The PDK used here is ASAP7 with modified .lib files: the timing, capacitance and power values were changed, while the .lef, .gds and wire RC files are unchanged. All results below are for the modified .lib, and differ from what the original PDK gives.

**config.mk**
```make
export PLATFORM = asap7
export DESIGN_NAME = load_store_unit_flat
export DESIGN_NICKNAME = d
export VERILOG_FILES = /design/src/rtl/load_store_unit_if.sv /design/src/rtl/load_store_unit.sv /design/src/flat_wrapper.sv
export SDC_FILE = /design/constraint.sdc
export NUM_CORES = 1
export LEC_CHECK = 0
export ABC_AREA = 0
export ABC_CLOCK_PERIOD_IN_PS = 830
export BC_NLDM_LIB_FILES = /design/modified/asap7sc7p5t_AO_RVT_FF_nldm_211120.lib /design/modified/asap7sc7p5t_INVBUF_RVT_FF_nldm_220122.lib /design/modified/asap7sc7p5t_OA_RVT_FF_nldm_211120.lib /design/modified/asap7sc7p5t_SIMPLE_RVT_FF_nldm_211120.lib /design/modified/asap7sc7p5t_SEQ_RVT_FF_nldm_220123.lib
export BUFFER_PORTS_ARGS = -buffer_cell BUFx4_ASAP7_75t_R
export CORE_UTILIZATION = 57
export CORNER = BC
export DETAILED_ROUTE_END_ITERATION = 12
export GPL_ROUTABILITY_DRIVEN = 0
export PLACE_DENSITY_LB_ADDON = 0.15
export SYNTH_ARGS = -nofsm -noshare
export SYNTH_HDL_FRONTEND = slang
export SYNTH_SLANG_ARGS = --single-unit
```
**constraint.sdc**
```tcl
# times in ps, capacitances in fF
create_clock -name clk -period 830 [get_ports clk]
set_clock_uncertainty 20 [all_clocks]
set_input_delay 249 -clock clk [delete_from_list [all_inputs] [get_ports clk]]
set_output_delay 249 -clock clk [all_outputs]
set_load 5 [all_outputs]
```
**src/rtl/load_store_unit_if.sv**
```systemverilog
// Bus between the pipeline, the load/store unit and the word-only data memory.
// The master side is the pipeline plus memory; the slave side is the LSU.
interface load_store_unit_if #(
  parameter int ADDR_BITS  = 12,
  parameter int DATA_WIDTH = 32
);
  logic                  req_valid;
  logic                  req_ready;
  logic                  req_store;
  logic [2:0]            req_funct3;
  logic [ADDR_BITS-1:0]  req_addr;
  logic [DATA_WIDTH-1:0] req_wdata;
  logic                  resp_valid;
  logic [DATA_WIDTH-1:0] resp_rdata;
  logic                  resp_fault;
  logic [ADDR_BITS-1:0]  mem_address;
  logic                  mem_write;
  logic [DATA_WIDTH-1:0] mem_write_data;
  logic [DATA_WIDTH-1:0] mem_read_data;

  modport master (
    output req_valid, req_store, req_funct3, req_addr, req_wdata, mem_read_data,
    input  req_ready, resp_valid, resp_rdata, resp_fault,
           mem_address, mem_write, mem_write_data
  );

  modport slave (
    input  req_valid, req_store, req_funct3, req_addr, req_wdata, mem_read_data,
    output req_ready, resp_valid, resp_rdata, resp_fault,
           mem_address, mem_write, mem_write_data
  );
endinterface

```
**src/rtl/load_store_unit.sv**
```systemverilog
// Load/store unit for a word-only, 1-cycle-latency sync-read data memory.
// Sub-word stores are done as read-modify-write; one request in flight.
//
// state       | meaning
// S_IDLE      | accept requests; SW writes directly, faults respond immediately
// S_LOAD_WAIT | read data arriving; extract and extend the addressed lane
// S_RMW_MERGE | read data arriving; merge store byte/half into the word
// S_RMW_WRITE | write the merged word back to the latched address
module load_store_unit #(
  parameter int ADDR_BITS  = 12,
  parameter int DATA_WIDTH = 32
) (
  input logic         clk,
  input logic         rst_n,
  load_store_unit_if.slave bus
);

  typedef enum logic [1:0] {
    S_IDLE,
    S_LOAD_WAIT,
    S_RMW_MERGE,
    S_RMW_WRITE
  } state_t;

  state_t                r_state;
  state_t                w_next;
  logic [ADDR_BITS-1:0]  r_addr;
  logic [2:0]            r_funct3;
  logic [15:0]           r_wdata;
  logic [DATA_WIDTH-1:0] r_merged;
  logic                  r_resp_valid;
  logic [DATA_WIDTH-1:0] r_resp_rdata;
  logic                  r_resp_fault;

  logic                  w_accept;
  logic                  w_legal;
  logic                  w_misalign;
  logic                  w_fault;
  logic                  w_is_sw;
  logic                  w_req_ready;
  logic                  w_mem_write;
  logic [DATA_WIDTH-1:0] w_mem_wdata;
  logic [ADDR_BITS-1:0]  w_mem_addr;
  logic [4:0]            w_shift;
  logic [DATA_WIDTH-1:0] w_lane;
  logic [DATA_WIDTH-1:0] w_load_data;
  logic [DATA_WIDTH-1:0] w_mask;
  logic [DATA_WIDTH-1:0] w_ins;
  logic [DATA_WIDTH-1:0] w_merged;

  assign w_accept = bus.req_valid & w_req_ready;

  always_comb begin
    w_legal = 1'b0;
    case (bus.req_funct3)
      3'b000, 3'b001, 3'b010: w_legal = 1'b1;
      3'b100, 3'b101:         w_legal = ~bus.req_store;
      default:                w_legal = 1'b0;
    endcase
    w_misalign = ((bus.req_funct3[1:0] == 2'b01) & bus.req_addr[0]) |
                 ((bus.req_funct3[1:0] == 2'b10) & (|bus.req_addr[1:0]));
    w_fault    = ~w_legal | w_misalign;
    w_is_sw    = bus.req_store & (bus.req_funct3 == 3'b010) & ~w_fault;
  end

  // Lane extraction and merge both work on the latched address and the word now on mem_read_data.
  assign w_shift = {r_addr[1:0], 3'b000};
  assign w_lane  = bus.mem_read_data >> w_shift;

  always_comb begin
    case (r_funct3)
      3'b000:  w_load_data = {{(DATA_WIDTH-8){w_lane[7]}}, w_lane[7:0]};
      3'b001:  w_load_data = {{(DATA_WIDTH-16){w_lane[15]}}, w_lane[15:0]};
      3'b100:  w_load_data = {{(DATA_WIDTH-8){1'b0}}, w_lane[7:0]};
      3'b101:  w_load_data = {{(DATA_WIDTH-16){1'b0}}, w_lane[15:0]};
      default: w_load_data = w_lane;
    endcase
  end

  always_comb begin
    if (r_funct3[0]) begin
      w_mask = DATA_WIDTH'(16'hFFFF) << w_shift;
      w_ins  = DATA_WIDTH'(r_wdata) << w_shift;
    end else begin
      w_mask = DATA_WIDTH'(8'hFF) << w_shift;
      w_ins  = DATA_WIDTH'(r_wdata[7:0]) << w_shift;
    end
    w_merged = (bus.mem_read_data & ~w_mask) | w_ins;
  end

  always_ff @(posedge clk or negedge rst_n) begin
    if (!rst_n) r_state <= S_IDLE;
    else        r_state <= w_next;
  end

  always_comb begin
    w_next      = r_state;
    w_req_ready = 1'b0;
    w_mem_write = 1'b0;
    w_mem_wdata = '0;
    w_mem_addr  = r_addr;
    case (r_state)
      S_IDLE: begin
        w_req_ready = rst_n;
        w_mem_addr  = bus.req_addr;
        if (w_accept && !w_fault) begin
          if (!bus.req_store)     w_next = S_LOAD_WAIT;
          else if (w_is_sw) begin
            w_mem_write = 1'b1;
            w_mem_wdata = bus.req_wdata;
          end else                w_next = S_RMW_MERGE;
        end
      end
      S_LOAD_WAIT: w_next = S_IDLE;
      S_RMW_MERGE: w_next = S_RMW_WRITE;
      S_RMW_WRITE: begin
        w_mem_write = 1'b1;
        w_mem_wdata = r_merged;
        w_next      = S_IDLE;
      end
      default: w_next = S_IDLE;
    endcase
  end

  always_ff @(posedge clk or negedge rst_n) begin
    if (!rst_n) begin
      r_addr       <= '0;
      r_funct3     <= '0;
      r_wdata      <= '0;
      r_merged     <= '0;
      r_resp_valid <= 1'b0;
      r_resp_rdata <= '0;
      r_resp_fault <= 1'b0;
    end else begin
      r_resp_valid <= 1'b0;
      case (r_state)
        S_IDLE: begin
          if (w_accept) begin
            r_addr   <= bus.req_addr;
            r_funct3 <= bus.req_funct3;
            r_wdata  <= bus.req_wdata[15:0];
            if (w_fault || w_is_sw) begin
              r_resp_valid <= 1'b1;
              r_resp_rdata <= '0;
              r_resp_fault <= w_fault;
            end
          end
        end
        S_LOAD_WAIT: begin
          r_resp_valid <= 1'b1;
          r_resp_rdata <= w_load_data;
          r_resp_fault <= 1'b0;
        end
        S_RMW_MERGE: r_merged <= w_merged;
        S_RMW_WRITE: begin
          r_resp_valid <= 1'b1;
          r_resp_rdata <= '0;
          r_resp_fault <= 1'b0;
        end
        default: ;
      endcase
    end
  end

  assign bus.req_ready      = w_req_ready;
  assign bus.mem_address    = w_mem_addr;
  assign bus.mem_write      = w_mem_write;
  assign bus.mem_write_data = w_mem_wdata;
  assign bus.resp_valid     = r_resp_valid;
  assign bus.resp_rdata     = r_resp_rdata;
  assign bus.resp_fault     = r_resp_fault;

endmodule

```
**src/flat_wrapper.sv**
```systemverilog
// flat-port wrapper written by rule: the top's interface ports become plain ports
module load_store_unit_flat 
#(
  parameter int ADDR_BITS  = 12,
  parameter int DATA_WIDTH = 32
)
  (clk, rst_n, bus_req_valid, bus_req_store, bus_req_funct3, bus_req_addr, bus_req_wdata, bus_mem_read_data, bus_req_ready, bus_resp_valid, bus_resp_rdata, bus_resp_fault, bus_mem_address, bus_mem_write, bus_mem_write_data);
  load_store_unit_if #(.ADDR_BITS(ADDR_BITS), .DATA_WIDTH(DATA_WIDTH)) bus_i ();
  input logic clk;
  input logic rst_n;
  input wire logic [$bits(bus_i.req_valid)-1:0] bus_req_valid;
  input wire logic [$bits(bus_i.req_store)-1:0] bus_req_store;
  input wire logic [$bits(bus_i.req_funct3)-1:0] bus_req_funct3;
  input wire logic [$bits(bus_i.req_addr)-1:0] bus_req_addr;
  input wire logic [$bits(bus_i.req_wdata)-1:0] bus_req_wdata;
  input wire logic [$bits(bus_i.mem_read_data)-1:0] bus_mem_read_data;
  output wire logic [$bits(bus_i.req_ready)-1:0] bus_req_ready;
  output wire logic [$bits(bus_i.resp_valid)-1:0] bus_resp_valid;
  output wire logic [$bits(bus_i.resp_rdata)-1:0] bus_resp_rdata;
  output wire logic [$bits(bus_i.resp_fault)-1:0] bus_resp_fault;
  output wire logic [$bits(bus_i.mem_address)-1:0] bus_mem_address;
  output wire logic [$bits(bus_i.mem_write)-1:0] bus_mem_write;
  output wire logic [$bits(bus_i.mem_write_data)-1:0] bus_mem_write_data;
  assign bus_i.req_valid = bus_req_valid;
  assign bus_i.req_store = bus_req_store;
  assign bus_i.req_funct3 = bus_req_funct3;
  assign bus_i.req_addr = bus_req_addr;
  assign bus_i.req_wdata = bus_req_wdata;
  assign bus_i.mem_read_data = bus_mem_read_data;
  assign bus_req_ready = bus_i.req_ready;
  assign bus_resp_valid = bus_i.resp_valid;
  assign bus_resp_rdata = bus_i.resp_rdata;
  assign bus_resp_fault = bus_i.resp_fault;
  assign bus_mem_address = bus_i.mem_address;
  assign bus_mem_write = bus_i.mem_write;
  assign bus_mem_write_data = bus_i.mem_write_data;
  load_store_unit #(.ADDR_BITS(ADDR_BITS), .DATA_WIDTH(DATA_WIDTH)) u_core (.clk(clk), .rst_n(rst_n), .bus(bus_i));
endmodule
```
**asap7_excerpts/config.mk**
```make
# Excerpt of asap7/config.mk
# The design's config.mk overrides what is set with ?=.
export DONT_USE_CELLS          = *x1p*_ASAP7* *xp*_ASAP7*
export DONT_USE_CELLS          += SDF* ICG*
export IO_PLACER_H             ?= M4
export IO_PLACER_V             ?= M5
export MIN_ROUTING_LAYER       ?= M2
export MIN_CLK_ROUTING_LAYER   ?= M4
export MAX_ROUTING_LAYER       ?= M7
```
**asap7_excerpts/tech.lef**
```lef
# Excerpt of asap7/lef/asap7_tech_1x_201209.lef
LAYER M2
  TYPE ROUTING ;
  DIRECTION HORIZONTAL ;
  WIDTH 0.018 ;
  PITCH 0.045 0.036 ;
END M2
LAYER M3
  TYPE ROUTING ;
  DIRECTION VERTICAL ;
  PITCH 0.036 ;
  WIDTH 0.018 ;
END M3
LAYER M4
  TYPE ROUTING ;
  DIRECTION HORIZONTAL ;
  PITCH 0.048 ;
  WIDTH 0.024 ;
END M4
LAYER M5
  TYPE ROUTING ;
  DIRECTION VERTICAL ;
  PITCH 0.048 ;
  WIDTH 0.024 ;
END M5
LAYER M6
  TYPE ROUTING ;
  DIRECTION HORIZONTAL ;
  PITCH 0.064 ;
  WIDTH 0.032 ;
END M6
LAYER M7
  TYPE ROUTING ;
  DIRECTION VERTICAL ;
  PITCH 0.064 ;
  WIDTH 0.032 ;
  TYPE ROUTING ;
  DIRECTION VERTICAL ;
END M7
# Excerpt of asap7/lef/asap7sc7p5t_28_R_1x_220121a.lef
SITE asap7sc7p5t
  CLASS CORE ;
  SIZE 0.054 BY 0.270 ;
END asap7sc7p5t
```
**asap7_excerpts/setRC.tcl**
```tcl
# Excerpt of asap7/setRC.tcl
# Resistance in kohm and capacitance in fF, per um of wire. Final timing uses extracted values instead.
set_layer_rc -layer M2 -resistance 4.62311E-02 -capacitance 1.84542E-01
set_layer_rc -layer M3 -resistance 3.63251E-02 -capacitance 1.53955E-01
set_layer_rc -layer M4 -resistance 2.03083E-02 -capacitance 1.89434E-01
set_layer_rc -layer M5 -resistance 1.93005E-02 -capacitance 1.71593E-01
set_layer_rc -layer M6 -resistance 1.18619E-02 -capacitance 1.76146E-01
set_layer_rc -layer M7 -resistance 1.25311E-02 -capacitance 1.47030E-01
set_wire_rc -signal -resistance 3.23151E-02 -capacitance 1.73323E-01
set_wire_rc -clock -resistance 5.13971E-02 -capacitance 1.44549E-01
```
**asap7_excerpts/modified/cells.lib**
```liberty
/* Modified .lib (not the original ASAP7 values) */
/* Excerpt of the modified library that the flow read. It holds, for a selection of cell families,
   the type with the most instances after synthesis (run 1). It also covers part of the worst setup
   path after layout (run 1). Some of that path's arcs have their delay table, with only the index
   points near the path's slews and loads. Of an arc's conditions, only those that set its delay on
   the path are kept. Further tables are examples, with their first few index points only. Units and
   nominal conditions, the same in each file, are given once. Other cells, attributes and tables are
   omitted. */
/* /design/modified/asap7sc7p5t_AO_RVT_FF_nldm_211120.lib (modified) */
library (asap7sc7p5t_AO_RVT_FF_nldm_211120) {
  delay_model : table_lookup;
  capacitive_load_unit (1,ff);
  leakage_power_unit : "1pW";
  time_unit : "1ps";
  voltage_unit : "1V";
  nom_voltage : 0.77;
  lu_table_template (delay_template_7x7_x1) {
    variable_1 : input_net_transition;
    variable_2 : total_output_net_capacitance;
  }
  power_lut_template (power_template_7x7_x1) {
    variable_1 : input_transition_time;
    variable_2 : total_output_net_capacitance;
  }
  cell (AO21x1_ASAP7_75t_R) {
    area : 0.08748;
    leakage_power () {
      value : 62.3315;
    }
    pin (Y) {
      direction : output;
      function : "(A1 * A2) + (B)";
      max_capacitance : 46.08;
      internal_power () {
        related_pin : "B";
        when : "(!A1 * !A2)";
        rise_power (power_template_7x7_x1) {
          index_1 ("5, 10");
          index_2 ("0.72, 1.44, 2.88");
          values ( \
            "0.18809, 0.196939, 0.204613", \
            "0.179059, 0.18634, 0.194283" \
          );
        }
      }
    }
    pin (A1) {
      direction : input;
      capacitance : 0.81221;
    }
    pin (A2) {
      direction : input;
      capacitance : 0.830767;
    }
    pin (B) {
      direction : input;
      capacitance : 0.831147;
    }
  }
  cell (AO221x1_ASAP7_75t_R) {
    area : 0.1458;
    pin (Y) {
      direction : output;
      function : "(A1 * A2) + (B1 * B2) + (C)";
      max_capacitance : 46.08;
      timing () {
        related_pin : "A1";
        timing_sense : positive_unate;
        timing_type : combinational;
        when : "(A2 * !B1 * !B2 * !C)";
        cell_rise (delay_template_7x7_x1) {
          index_1 ("10, 20");
          index_2 ("0.72, 1.44");
          values ( \
            "36.5209, 40.9183", \
            "41.7389, 46.1192" \
          );
        }
      }
    }
    pin (A1) {
      direction : input;
      capacitance : 0.686961;
    }
    pin (A2) {
      direction : input;
      capacitance : 0.642178;
    }
    pin (B1) {
      direction : input;
      capacitance : 0.74727;
    }
    pin (B2) {
      direction : input;
      capacitance : 0.704238;
    }
    pin (C) {
      direction : input;
      capacitance : 0.70008;
    }
  }
  cell (AO32x1_ASAP7_75t_R) {
    area : 0.11664;
    pin (Y) {
      direction : output;
      function : "(A1 * A2 * A3) + (B1 * B2)";
      max_capacitance : 46.08;
      timing () {
        related_pin : "B2";
        timing_sense : positive_unate;
        timing_type : combinational;
        when : "(A1 * A2 * !A3 * B1)";
        cell_fall (delay_template_7x7_x1) {
          index_1 ("40, 80, 160");
          index_2 ("0.72, 1.44");
          values ( \
            "53.96, 58.1962", \
            "68.3502, 72.8625", \
            "88.7162, 93.6972" \
          );
        }
      }
    }
    pin (A1) {
      direction : input;
      capacitance : 0.728272;
    }
    pin (A2) {
      direction : input;
      capacitance : 0.615355;
    }
    pin (A3) {
      direction : input;
      capacitance : 0.677857;
    }
    pin (B1) {
      direction : input;
      capacitance : 0.636541;
    }
    pin (B2) {
      direction : input;
      capacitance : 0.580447;
    }
  }
}
/* /design/modified/asap7sc7p5t_INVBUF_RVT_FF_nldm_220122.lib (modified) */
library (asap7sc7p5t_INVBUF_RVT_FF_nldm_211120) {
  lu_table_template (delay_template_7x7_x1) {
    variable_1 : input_net_transition;
    variable_2 : total_output_net_capacitance;
  }
  power_lut_template (power_template_7x7_x1) {
    variable_1 : input_transition_time;
    variable_2 : total_output_net_capacitance;
  }
  cell (BUFx2_ASAP7_75t_R) {
    area : 0.0729;
    leakage_power () {
      value : 61.7548;
    }
    pin (Y) {
      direction : output;
      function : "A";
      max_capacitance : 92.16;
    }
    pin (A) {
      direction : input;
      capacitance : 0.640517;
    }
  }
  cell (BUFx4_ASAP7_75t_R) {
    area : 0.10206;
    pin (Y) {
      direction : output;
      function : "A";
      max_capacitance : 184.32;
      timing () {
        related_pin : "A";
        timing_sense : positive_unate;
        timing_type : combinational;
        cell_fall (delay_template_7x7_x1) {
          index_1 ("20, 40");
          index_2 ("2.88, 5.76");
          values ( \
            "32.2943, 35.8", \
            "40.6818, 44.2604" \
          );
        }
      }
    }
    pin (A) {
      direction : input;
      capacitance : 0.645982;
    }
  }
  cell (INVx1_ASAP7_75t_R) {
    area : 0.04374;
    leakage_power () {
      value : 41.4226;
    }
    pin (Y) {
      direction : output;
      function : "!A";
      max_capacitance : 46.08;
      timing () {
        related_pin : "A";
        timing_sense : negative_unate;
        timing_type : combinational;
        cell_rise (delay_template_7x7_x1) {
          index_1 ("5, 10, 20");
          index_2 ("0.72, 1.44, 2.88");
          values ( \
            "8.7517, 12.0794, 18.5956", \
            "11.2422, 14.9131, 21.3999", \
            "14.7668, 19.6428, 27.3263" \
          );
        }
      }
      internal_power () {
        related_pin : "A";
        rise_power (power_template_7x7_x1) {
          index_1 ("5, 10");
          index_2 ("0.72, 1.44");
          values ( \
            "0.201387, 0.20741", \
            "0.193901, 0.197526" \
          );
        }
      }
    }
    pin (A) {
      direction : input;
      capacitance : 0.69739;
    }
  }
}
/* /design/modified/asap7sc7p5t_OA_RVT_FF_nldm_211120.lib (modified) */
library (asap7sc7p5t_OA_RVT_FF_nldm_211120) {
  lu_table_template (delay_template_7x7_x1) {
    variable_1 : input_net_transition;
    variable_2 : total_output_net_capacitance;
  }
  cell (OA211x2_ASAP7_75t_R) {
    area : 0.11664;
    leakage_power () {
      value : 86.7973;
    }
    pin (Y) {
      direction : output;
      function : "(A1 * B * C) + (A2 * B * C)";
      max_capacitance : 92.16;
      timing () {
        related_pin : "A1";
        timing_sense : positive_unate;
        timing_type : combinational;
        cell_rise (delay_template_7x7_x1) {
          index_1 ("5, 10, 20");
          index_2 ("1.44, 2.88, 5.76");
          values ( \
            "23.4244, 26.9146, 32.6792", \
            "25.1422, 28.5167, 34.3089", \
            "28.4496, 31.906, 37.6765" \
          );
        }
      }
    }
    pin (A1) {
      direction : input;
      capacitance : 0.763044;
    }
    pin (A2) {
      direction : input;
      capacitance : 0.804291;
    }
    pin (B) {
      direction : input;
      capacitance : 0.616194;
    }
    pin (C) {
      direction : input;
      capacitance : 0.630638;
    }
  }
}
/* /design/modified/asap7sc7p5t_SIMPLE_RVT_FF_nldm_211120.lib (modified) */
library (asap7sc7p5t_SIMPLE_RVT_FF_nldm_250407) {
  lu_table_template (delay_template_7x7) {
    variable_1 : input_net_transition;
    variable_2 : total_output_net_capacitance;
  }
  cell (AND2x2_ASAP7_75t_R) {
    area : 0.08748;
    cell_leakage_power : 66.7143;
    leakage_power () {
      value : 66.7143;
    }
    pin (Y) {
      direction : output;
      function : "(A * B)";
      max_capacitance : 92.16;
    }
    pin (A) {
      direction : input;
      capacitance : 0.842635;
    }
    pin (B) {
      direction : input;
      capacitance : 0.859746;
    }
  }
  cell (AND3x1_ASAP7_75t_R) {
    area : 0.08748;
    pin (Y) {
      direction : output;
      function : "(A * B * C)";
      max_capacitance : 46.08;
      timing () {
        related_pin : "B";
        timing_sense : positive_unate;
        timing_type : combinational;
        cell_fall (delay_template_7x7) {
          index_1 ("40, 80, 160");
          index_2 ("0.72, 1.44");
          values ( \
            "18.4488, 20.4564", \
            "23.3202, 25.463", \
            "29.895, 32.2919" \
          );
        }
      }
    }
    pin (A) {
      direction : input;
      capacitance : 0.97345;
    }
    pin (B) {
      direction : input;
      capacitance : 0.912546;
    }
    pin (C) {
      direction : input;
      capacitance : 0.961671;
    }
  }
  cell (NAND2x1_ASAP7_75t_R) {
    area : 0.08748;
    cell_leakage_power : 73.753;
    leakage_power () {
      value : 73.753;
    }
    pin (Y) {
      direction : output;
      function : "(!A) + (!B)";
      max_capacitance : 46.08;
      timing () {
        related_pin : "A";
        timing_sense : negative_unate;
        timing_type : combinational;
        cell_fall (delay_template_7x7) {
          index_1 ("10, 20, 40");
          index_2 ("1.44, 2.88, 5.76");
          values ( \
            "13.3529, 18.2006, 27.7198", \
            "15.5702, 21.1033, 30.9918", \
            "18.5678, 25.2361, 36.5242" \
          );
        }
      }
    }
    pin (A) {
      direction : input;
      capacitance : 1.11135;
    }
    pin (B) {
      direction : input;
      capacitance : 1.11297;
    }
  }
  cell (NOR2x1_ASAP7_75t_R) {
    area : 0.08748;
    cell_leakage_power : 48.6253;
    leakage_power () {
      value : 48.6253;
    }
    pin (Y) {
      direction : output;
      function : "(!A * !B)";
      max_capacitance : 46.08;
      timing () {
        related_pin : "A";
        timing_sense : negative_unate;
        timing_type : combinational;
        cell_rise (delay_template_7x7) {
          index_1 ("5, 10");
          index_2 ("0.72, 1.44");
          values ( \
            "11.2577, 14.392", \
            "13.2798, 16.5141" \
          );
        }
      }
    }
    pin (A) {
      direction : input;
      capacitance : 1.60148;
    }
    pin (B) {
      direction : input;
      capacitance : 1.62316;
    }
  }
  cell (OR3x1_ASAP7_75t_R) {
    area : 0.08748;
    cell_leakage_power : 69.8944;
    leakage_power () {
      value : 69.8944;
    }
    pin (Y) {
      direction : output;
      function : "(A) + (B) + (C)";
      max_capacitance : 46.08;
      timing () {
        related_pin : "A";
        timing_sense : positive_unate;
        timing_type : combinational;
        cell_rise (delay_template_7x7) {
          index_1 ("5, 10");
          index_2 ("0.72, 1.44, 2.88");
          values ( \
            "10.0854, 12.1868, 16.1255", \
            "11.5061, 13.6102, 17.5564" \
          );
        }
      }
    }
    pin (A) {
      direction : input;
      capacitance : 0.679843;
    }
    pin (B) {
      direction : input;
      capacitance : 0.637714;
    }
    pin (C) {
      direction : input;
      capacitance : 0.672119;
    }
  }
  cell (TIEHIx1_ASAP7_75t_R) {
    area : 0.04374;
    cell_leakage_power : 0.873494;
    leakage_power () {
      value : 0.873494;
    }
    pin (H) {
      direction : output;
      function : "1";
    }
  }
}
/* /design/modified/asap7sc7p5t_SEQ_RVT_FF_nldm_220123.lib (modified) */
library (asap7sc7p5t_SEQ_RVT_FF_nldm_220123) {
  lu_table_template (delay_template_7x7) {
    variable_1 : input_net_transition;
    variable_2 : total_output_net_capacitance;
  }
  power_lut_template (passive_power_template_7x1) {
    variable_1 : input_transition_time;
  }
  cell (DFFASRHQNx1_ASAP7_75t_R) {
    area : 0.37908;
    leakage_power () {
      value : 244.059;
    }
    pin (QN) {
      direction : output;
      function : "IQN";
      max_capacitance : 46.08;
      timing () {
        related_pin : "CLK";
        timing_sense : non_unate;
        timing_type : rising_edge;
        cell_rise (delay_template_7x7) {
          index_1 ("5, 10");
          index_2 ("0.72, 1.44");
          values ( \
            "34.7273, 38.0473", \
            "36.1515, 39.4809" \
          );
        }
      }
    }
    pin (CLK) {
      direction : input;
      capacitance : 0.754728;
      internal_power () {
        when : "(!D * !RESETN * !SETN * !QN)";
        rise_power (passive_power_template_7x1) {
          index_1 ("5, 10, 20");
          values ( \
            "0.50844, 0.501083, 0.493957" \
          );
        }
      }
    }
    pin (D) {
      direction : input;
      capacitance : 0.935144;
    }
    pin (RESETN) {
      direction : input;
      capacitance : 1.20436;
    }
    pin (SETN) {
      direction : input;
      capacitance : 1.74669;
    }
    ff (IQN,IQNN) {
      clear : "!SETN";
      clocked_on : "CLK";
      next_state : "!D";
      preset : "!RESETN";
    }
  }
}
```
# results with the modified .lib
# Cells and area after synthesis (run 1), for the excerpt's cell types

Instances and area:

| cell             | count | area of all instances (µm²) |
|---|---|---|
| DFFASRHQNx1      | 99    | 37.529 |
| AO21x1           | 97    | 8.486 |
| INVx1            | 87    | 3.805 |
| AO32x1           | 56    | 6.532 |
| BUFx2            | 48    | 3.499 |
| NOR2x1           | 40    | 3.499 |
| AND2x2           | 39    | 3.412 |
| OR3x1            | 25    | 2.187 |
| OA211x2          | 24    | 2.799 |
| NAND2x1          | 19    | 1.662 |
| AO221x1          | 17    | 2.479 |
| AND3x1           | 16    | 1.400 |
| TIEHIx1          | 1     | 0.044 |
| other types (15) | 77    | 8.850 |
| all cells        | 645   | 86.182 |

# Slew, load and delay along the final worst setup path (run 1)

With extracted wires. A load is pins plus wire; the timer also models wire resistance, so a delay can differ from the table's value at that load.

Kind: input to output
Input arrival: 249.0 ps

Arcs:

| cell    | timing arc | edges        | input wire delay (ps) | input slew (ps) | fanout | output load (fF) | cell delay (ps) |
|---|---|---|---|---|---|---|---|
| BUFx4   | A to Y     | rise to rise | 0.1                   | 0.2             | 3      | 3.11             | 22.4 |
| AO221x1 | A1 to Y    | rise to rise | 0.3                   | 13.7            | 1      | 1.15             | 41.0 |
| NAND2x1 | A to Y     | rise to fall | 0.1                   | 20.8            | 5      | 4.83             | 27.7 |
| AND3x1  | B to Y     | fall to fall | 0.4                   | 42.7            | 1      | 0.84             | 19.1 |
| BUFx3   | A to Y     | fall to fall | 0.1                   | 7.4             | 33     | 24.18            | 34.7 |
| AO32x1  | B2 to Y    | fall to fall | 16.7                  | 82.0            | 1      | 0.98             | 70.5 |
| BUFx4   | A to Y     | fall to fall | 0.2                   | 22.4            | 1      | 5.26             | 36.0 |

Arrival: 518.7 ps
Required time: 561.0 ps
Slack: 42.3 ps

# results with the modified .lib
==> metrics.md, run 1 <==
| Metric | Value |
|---|---|
| Layout cell share with drive strength beyond 1 | `0.3211` |
| CTS tree | `built` |
| Starting Density | `0.5787` |
| Crit start category | `input pin` |
| CP endpoint kind | `output port` |
| DIE WIDTH | `14.30 um` |
| Pwr/cell area | `14140 nW/um^2` |
| WL M2 | `704 um` |
| Crit path DAT | `519 ps` |
| Max cap viols | `0` |
| CTS Sinks | `99` |
| M3 WL | `995 um` |
| CP most frequent cell | `BUFx4` |
| Tcrit/Tclk final | `0.9490` |
| Initial DRT Pass Iterations | `4` |
| CP Class | `input pin to output port` |
| Quantity of gates resized following cts | `0` |
| CTS Buf Count | `9` |
| Largest net degree at the start of global routing | `58` |
| Post-DR wirelength/cell | `2.222 um` |
| CP max FO | `33` |
| I/O Pins | `163` |
| Final ANT Viol Nets | `0` |
| Synth Flop Type | `DFFASRHQNx1` |
| Synthesis Warnings | `1` |
| Count of input and output buffers | `162` |
| Overall track demand over capacity in global routing | `0.1261` |
| R2r endpoint | `u_core.r_merged[11]` |
| CTS Root Cell | `BUFx4` |
| DIE AREA | `204.4 um^2` |
| Syn Area/Cell | `0.1336 um^2` |
| Commonest cells after routing, fill and taps aside | `171 x BUFx4, 99 x DFFASRHQNx1, 99 x TIEHIx1, 97 x AO21x1, 86 x INVx1` |
| WHS Endpoint | `u_core.r_merged[4]` |
| Register bit total from synthesis | `99` |
| Core region area | `148.9 um^2` |
| WHS Path Cells | `1` |
| Top cell family by delay on the critical path | `compound AO/OA/AOI/OAI gates` |
| Max-slew violations | `0` |
| Cell variety after synth | `28` |
| H-tree depth | `3` |
| Worst-path clk slew | `39 ps` |
| Highest routed layer | `M6` |
| Slew @ Worst Pin | `240.1 ps` |
| Final setup viols | `0` |
| Max-slew headroom | `0.2498` |
| Leakage | `49.93 nW` |
| Worst min path class | `flip-flop to flip-flop` |
| Fillcell total | `796` |
| Residual DRC | `0` |
| Detailed Route WL | `2131 um` |
| Max incr delay on CP | `70 ps` |
| Sequential element share of the synthesized area | `0.4355` |
| Asr flop ratio synth | `1.000` |
| Antenna fix cells | `0` |
| DR WL M4 | `347 um` |
| Vias | `7271` |
| Layout Nets | `947` |
| Vias/cell | `7.582` |
| Vias in the first global route | `6498` |
| Cells after synthesis | `645` |
| Setup Buffers After CTS | `0` |
| Die height | `14.30 um` |
| Row Count | `45` |
| Fmax | `1.270 GHz` |
| Hold buffer count at cts | `0` |
| R2R Setup Slk | `292 ps` |
| Synthesis-to-finish area growth | `25.39%` |
| Worst EP required | `561 ps` |
| Final hold violations | `0` |
| RSZ-0062 raised after global routing | `false` |
| Post-layout minimum cycle time | `787.7 ps` |
| Crit path cell chain | `BUFx4, AO221x1, NAND2x1, AND3x1, BUFx3, AO32x1, BUFx4` |
| First-pass GRT wire length | `3357 um` |
| Crit Reg-Reg Startpoint | `u_core.r_state[1]` |
| Fin util | `0.7256` |
| Post-route setup TNS | `0 ps` |
| Reg2reg path depth | `5` |
| Worst skew pair latency | `76 ps` |
| Hold_sp | `u_core.r_merged[4]` |
| CP max stage cell | `AO32x1` |
| Clk buf depth | `2` |
| Status | `finished clean` |
| Post-Syn Area | `86.18 um^2` |
| GRT overflow | `0` |
| VDD IR max | `3.390 mV` |
| Most common cell after layout, fill and taps aside | `BUFx4` |
| Final HPWL DP | `1618 um` |
| WP buf/inv | `3` |
| Iteration-0 DRC count of the detailed router | `283` |
worst max path at each step:
stage | start | to | depth (start not counted)
after floorplan | bus_req_funct3[2] | bus_mem_write_data[21] | 5
after global placement | bus_req_funct3[2] | bus_mem_write_data[23] | 7
after detailed placement | bus_req_funct3[2] | bus_mem_write_data[23] | 7
after CTS | bus_req_funct3[2] | bus_mem_write_data[23] | 7
after global routing | rst_n | bus_mem_write_data[30] | 7
final | bus_req_store | bus_mem_write_data[30] | 7
where the power goes:
part	total [mW]	switching, mW	internal [mW]
Combinational	0.832	0.409	0.423
Clock	0.176	0.0871	0.0888
Sequential	0.520	0.0901	0.430
worst register-to-register path: cells and delay by family (launching register included):
kind,cells,stage delay [ps]
AOI/OAI and AO/OA,2,101
buffers and inverters,2,204
DFF,1,109
and+or+nand+nor,1,90
area by class of cell:
cell class	count	area, um^2	share of cell area
Clock inverter	4	0.4520	0.004182
Tie cell	99	4.330	0.04007
Clock buffer	12	1.881	0.01740
Tap cell	90	2.624	0.02428
Sequential cell	99	37.53	0.3473
Multi-Input combinational cell	395	39.96	0.3698
Inverter	90	3.995	0.03697
Timing Repair Buffer	170	17.29	0.1600
logic make-up after synthesis:
kind of cell,after synthesis,synth area share
buffers and inverters,150,0.1010
other,1,0.0005075
AND/OR/NAND/NOR,149,0.1550
flip-flops,99,0.4355
AO/OA/AOI/OAI,246,0.3081
stage by stage:
| step | power [mW] | area [um^2] | instances | worst slack [ps] | hold WS, ps |
|---|---|---|---|---|---|
| 6_report | 1.529 | 108.1 | 959 | 42.33 | 27.11 |
| 5_1_grt | 1.564 | 108.1 | 959 | 36.20 | 28.17 |
| 4_1_cts | 1.524 | 108.1 | 959 | 47.23 | 27.25 |
| 3_5_place_dp | 1.354 | 105.7 | 943 | 47.09 | 27.70 |
| 3_3_place_gp | 1.345 | 105.7 | 943 | 49.72 | 27.56 |
| 2_1_floorplan | 1.215 | 90.47 | 743 | 114.9 | 25.91 |
routing by layer:
metal  global-route usage  vias to the layer above
M7                      0                        -
M6                      0                        0
M1                      -                     2613
M5                0.04026                        2
M2                 0.3046                     3791
M3                 0.2390                      765
M4                0.03614                      100
flip-flops by register name, summed over array words and instances, names as in the netlist:
signal / count
u_core.bus.resp_rdata: 32
u_core.r_merged: 32
u_core.r_wdata: 16
u_core.r_addr: 12
u_core.r_funct3: 3
u_core.r_state: 2
u_core.bus.resp_fault: 1
u_core.bus.resp_valid: 1
synthesized netlist by cell type, types with 3 or more instances:
cell | instances | area share
INVx1 | 87 | 0.044
AND2x2 | 39 | 0.040
NAND2x1 | 19 | 0.019
NOR2x1 | 40 | 0.041
OR3x1 | 25 | 0.025
BUFx3 | 8 | 0.0081
OAI22x1 | 8 | 0.014
OA21x2 | 19 | 0.023
AO221x1 | 17 | 0.029
AOI21x1 | 8 | 0.011
AO22x1 | 7 | 0.011
AO21x1 | 97 | 0.098
OA211x2 | 24 | 0.032
BUFx2 | 48 | 0.041
INVx2 | 3 | 0.0020
AND4x1 | 4 | 0.0047
NAND2x2 | 3 | 0.0051
OAI21x1 | 8 | 0.011
DFFASRHQNx1 | 99 | 0.44
AND3x1 | 16 | 0.016
AO32x1 | 56 | 0.076
Note: power is estimated with default switching activity, not from simulation.
==> run 2, diff against run 1 <==
--- a/config.mk
+++ b/config.mk
@@ -5,7 +5,7 @@
 export SDC_FILE = /design/constraint.sdc
 export NUM_CORES = 1
 export LEC_CHECK = 0
-export ABC_AREA = 0
+export ABC_AREA = 1
 export ABC_CLOCK_PERIOD_IN_PS = 830
 export BC_NLDM_LIB_FILES = /design/modified/asap7sc7p5t_AO_RVT_FF_nldm_211120.lib /design/modified/asap7sc7p5t_INVBUF_RVT_FF_nldm_220122.lib /design/modified/asap7sc7p5t_OA_RVT_FF_nldm_211120.lib /design/modified/asap7sc7p5t_SIMPLE_RVT_FF_nldm_211120.lib /design/modified/asap7sc7p5t_SEQ_RVT_FF_nldm_220123.lib
 export BUFFER_PORTS_ARGS = -buffer_cell BUFx4_ASAP7_75t_R
# results with the modified .lib
==> run 2 against run 1 <==
  * Critical path depth is 1 higher
  * Combinational power increased by 23%
  * Utilization is 0.90 points lower
  * Synthesized area rose by 12%
  * Setup slack gained 34 ps
  * Fmax rose by 4.5%
  * Register-to-register slack better by 98 ps
  * Largest cell class unchanged
  * Clock power fell by 22%
  * Count of clock-buffer cells in the layout is 3 lower
  * Via count rose by 5.6%
  * Synthesized cell count grew 17%
==> metrics.md, run 2 <==
| Metric | Value |
|---|---|
| Status | `finished clean` |
| RSZ-0062 raised after global routing | `false` |
| Worst skew pair latency | `75 ps` |
| Worst EP required | `561 ps` |
| Clk buf depth | `2` |
| Hold buffer count at cts | `0` |
| CP Class | `input pin to output port` |
| Hold slack | `19.65 ps` |
| Post-DR wirelength/cell | `2.144 um` |
| DIE WIDTH | `15.02 um` |
| Final setup margin | `76.48 ps` |
| Die height | `15.02 um` |
| Slew @ Worst Pin | `185.4 ps` |
| Pre-CTS WS | `84.65 ps` |
| Most area-consuming cells after synthesis | `DFFASRHQNx1 39%, AO21x1 9.1%, OAI21x1 8.6%, AND3x1 7.3%, INVx1 5.1%` |
| Synthesis Warnings | `1` |
| Final hold violations | `0` |
| DIE AREA | `225.6 um^2` |
| Area leader, netlist | `DFFASRHQNx1` |
| Sequential element share of the synthesized area | `0.3884` |
| Quantity of gates resized following cts | `0` |
| Final HPWL DP | `1752 um` |
| Fillcell total | `948` |
| Cells after synthesis | `757` |
| Post-route setup TNS | `0 ps` |
| CTS Buf Count | `9` |
| Top cell family by delay on the critical path | `buffers and inverters` |
| Inst Count DP | `1064` |
| CP most frequent cell | `BUFx4` |
| Row Count | `47` |
| Asr flop ratio synth | `1.000` |
| Detailed Route WL | `2315 um` |
| Total Power | `1.668 mW` |
| CP max FO | `23` |
| Crit start category | `input pin` |
| Synth Flop Type | `DFFASRHQNx1` |
| Post-layout minimum cycle time | `753.5 ps` |
| Leakage | `55.69 nW` |
| CTS Sinks | `99` |
| Worst-path clk slew | `40 ps` |
| Antenna fix cells | `0` |
| Cell variety after synth | `29` |
| Vias/cell | `7.110` |
| CP endpoint kind | `output port` |
| Vias in the first global route | `6934` |
| Final setup viols | `0` |
| Commonest cells after routing, fill and taps aside | `171 x BUFx4, 112 x INVx1, 101 x AO21x1, 99 x DFFASRHQNx1, 99 x TIEHIx1` |
| Synthesis-to-finish area growth | `21.95%` |
| H-tree depth | `3` |
| Max incr delay on CP | `38 ps` |
| CTS tree | `built` |
| CTS Root Cell | `BUFx4` |
| Pwr/cell area | `14150 nW/um^2` |
| Core region area | `164.5 um^2` |
| Residual DRC | `0` |
| Most common cell after layout, fill and taps aside | `BUFx4` |
| Max cap viols | `0` |
| Count of input and output buffers | `162` |
| Fmax | `1.327 GHz` |
| Syn Area/Cell | `0.1277 um^2` |
| GRT overflow | `0` |
| Count leader, synth | `INVx1` |
| VDD IR max | `4.196 mV` |
| Register bit total from synthesis | `99` |
| Post-route insts no fill | `1080` |
| Iteration-0 DRC count of the detailed router | `190` |
| Final ANT Viol Nets | `0` |
| Tcrit/Tclk final | `0.9079` |
| Initial DRT Pass Iterations | `4` |
| Vias | `7679` |
| Layout Nets | `1064` |
| Setup Buffers After CTS | `0` |
| CP max stage cell | `BUFx4` |
| First-pass GRT wire length | `3634 um` |
| Yosys top cell area share | `0.3884` |
| Max-slew headroom | `0.4207` |
| Max-slew violations | `0` |
| Worst min path class | `flip-flop to flip-flop` |
| Overall track demand over capacity in global routing | `0.1248` |
| I/O Pins | `163` |
| Crit path cell chain | `BUFx4, OAI21x1, AND3x1, INVx1, OR4x2, BUFx6f, NAND2x1, BUFx4` |
| WP buf/inv | `4` |
| Post-Syn Area | `96.64 um^2` |
| Layout cell share with drive strength beyond 1 | `0.3276` |
| Starting Density | `0.5876` |
| Crit path DAT | `485 ps` |
| Largest net degree at the start of global routing | `68` |
| Most common library cells after synthesis | `112 x INVx1, 101 x AO21x1, 99 x DFFASRHQNx1` |
[run 2: cell types whose count changed after synthesis, moves of 20 or more]
cell     previous run  this run
AND3x1             16        81
AO32x1             56         0
INVx1              87       112
NOR2x1             40        16
OAI21x1             8        71
OAI22x1             8        32
OR3x1              25         5
[run 2: power breakdown]
| part | total (mW) | switching (mW) | internal [mW] |
|---|---|---|---|
| clock network | 0.138 | 0.0904 | 0.0476 |
| logic | 1.02 | 0.530 | 0.486 |
| registers | 0.514 | 0.0804 | 0.434 |
| total | 1.67 | 0.700 | 0.967 |
[run 2: routing by layer]
layer | up-vias | GRT usage | routed length (um)
M7 | - | 0 | 0
M6 | 0 | 0 | 0
M5 | 0 | 0.04361 | 108
M4 | 99 | 0.03479 | 285
M3 | 620 | 0.2376 | 1082
M2 | 4090 | 0.2997 | 838
M1 | 2870 | - | -
[run 2: cell type report]
type,instances,area (um^2),share of cell area
clock inverter,7,1.196,0.01014
multi-input combinational,478,47.85,0.4060
timing repair buffer,174,17.76,0.1507
sequential,99,37.53,0.3184
tap,94,2.741,0.02326
clock buffer,9,0.9185,0.007794
inverter,120,5.526,0.04689
tie,99,4.330,0.03674
[run 2: logic make-up after synthesis]
kind of cell | after synthesis | share of synthesized area
buffers and inverters | 179 | 0.1162
DFF | 99 | 0.3884
other | 1 | 0.0004526
and+or+nand+nor | 212 | 0.1993
AOI/OAI and AO/OA | 266 | 0.2957
[run 2: worst paths after layout]
check / startpoint / endpoint / slack, ps / cells past startpoint
setup / recovery: bus_req_funct3[1] / bus_mem_write / 76 / 8
hold / removal: u_core.bus.resp_rdata[7] / u_core.bus.resp_rdata[7] / 20 / 1
setup reg to reg: u_core.r_state[0] / u_core.bus.resp_rdata[5] / 389 / 7
hold reg to reg: u_core.bus.resp_rdata[7] / u_core.bus.resp_rdata[7] / 20 / 1
max in group asynchronous: rst_n / u_core.r_merged[14] / 442 / 3
min in group asynchronous: rst_n / u_core.bus.resp_rdata[16] / 198 / 2
[run 2: worst register-to-register path, delay by kind of cell (launching register included)]
| kind | cells | stage delay (ps) |
|---|---|---|
| compound gates | 2 | 130 |
| buf+inv | 3 | 129 |
| flops | 1 | 102 |
| simple gates | 2 | 54 |
[run 2: stage by stage]
| stage | util | area (um^2) |
|---|---|---|
| 3_3_place_gp | 0.7037 | 115.7 |
| 6_report | 0.7166 | 117.9 |
| 2_1_floorplan | - | 100.9 |
| 4_1_cts | 0.7166 | 117.9 |
| 5_1_grt | 0.7166 | 117.9 |
| 3_5_place_dp | 0.7037 | 115.7 |
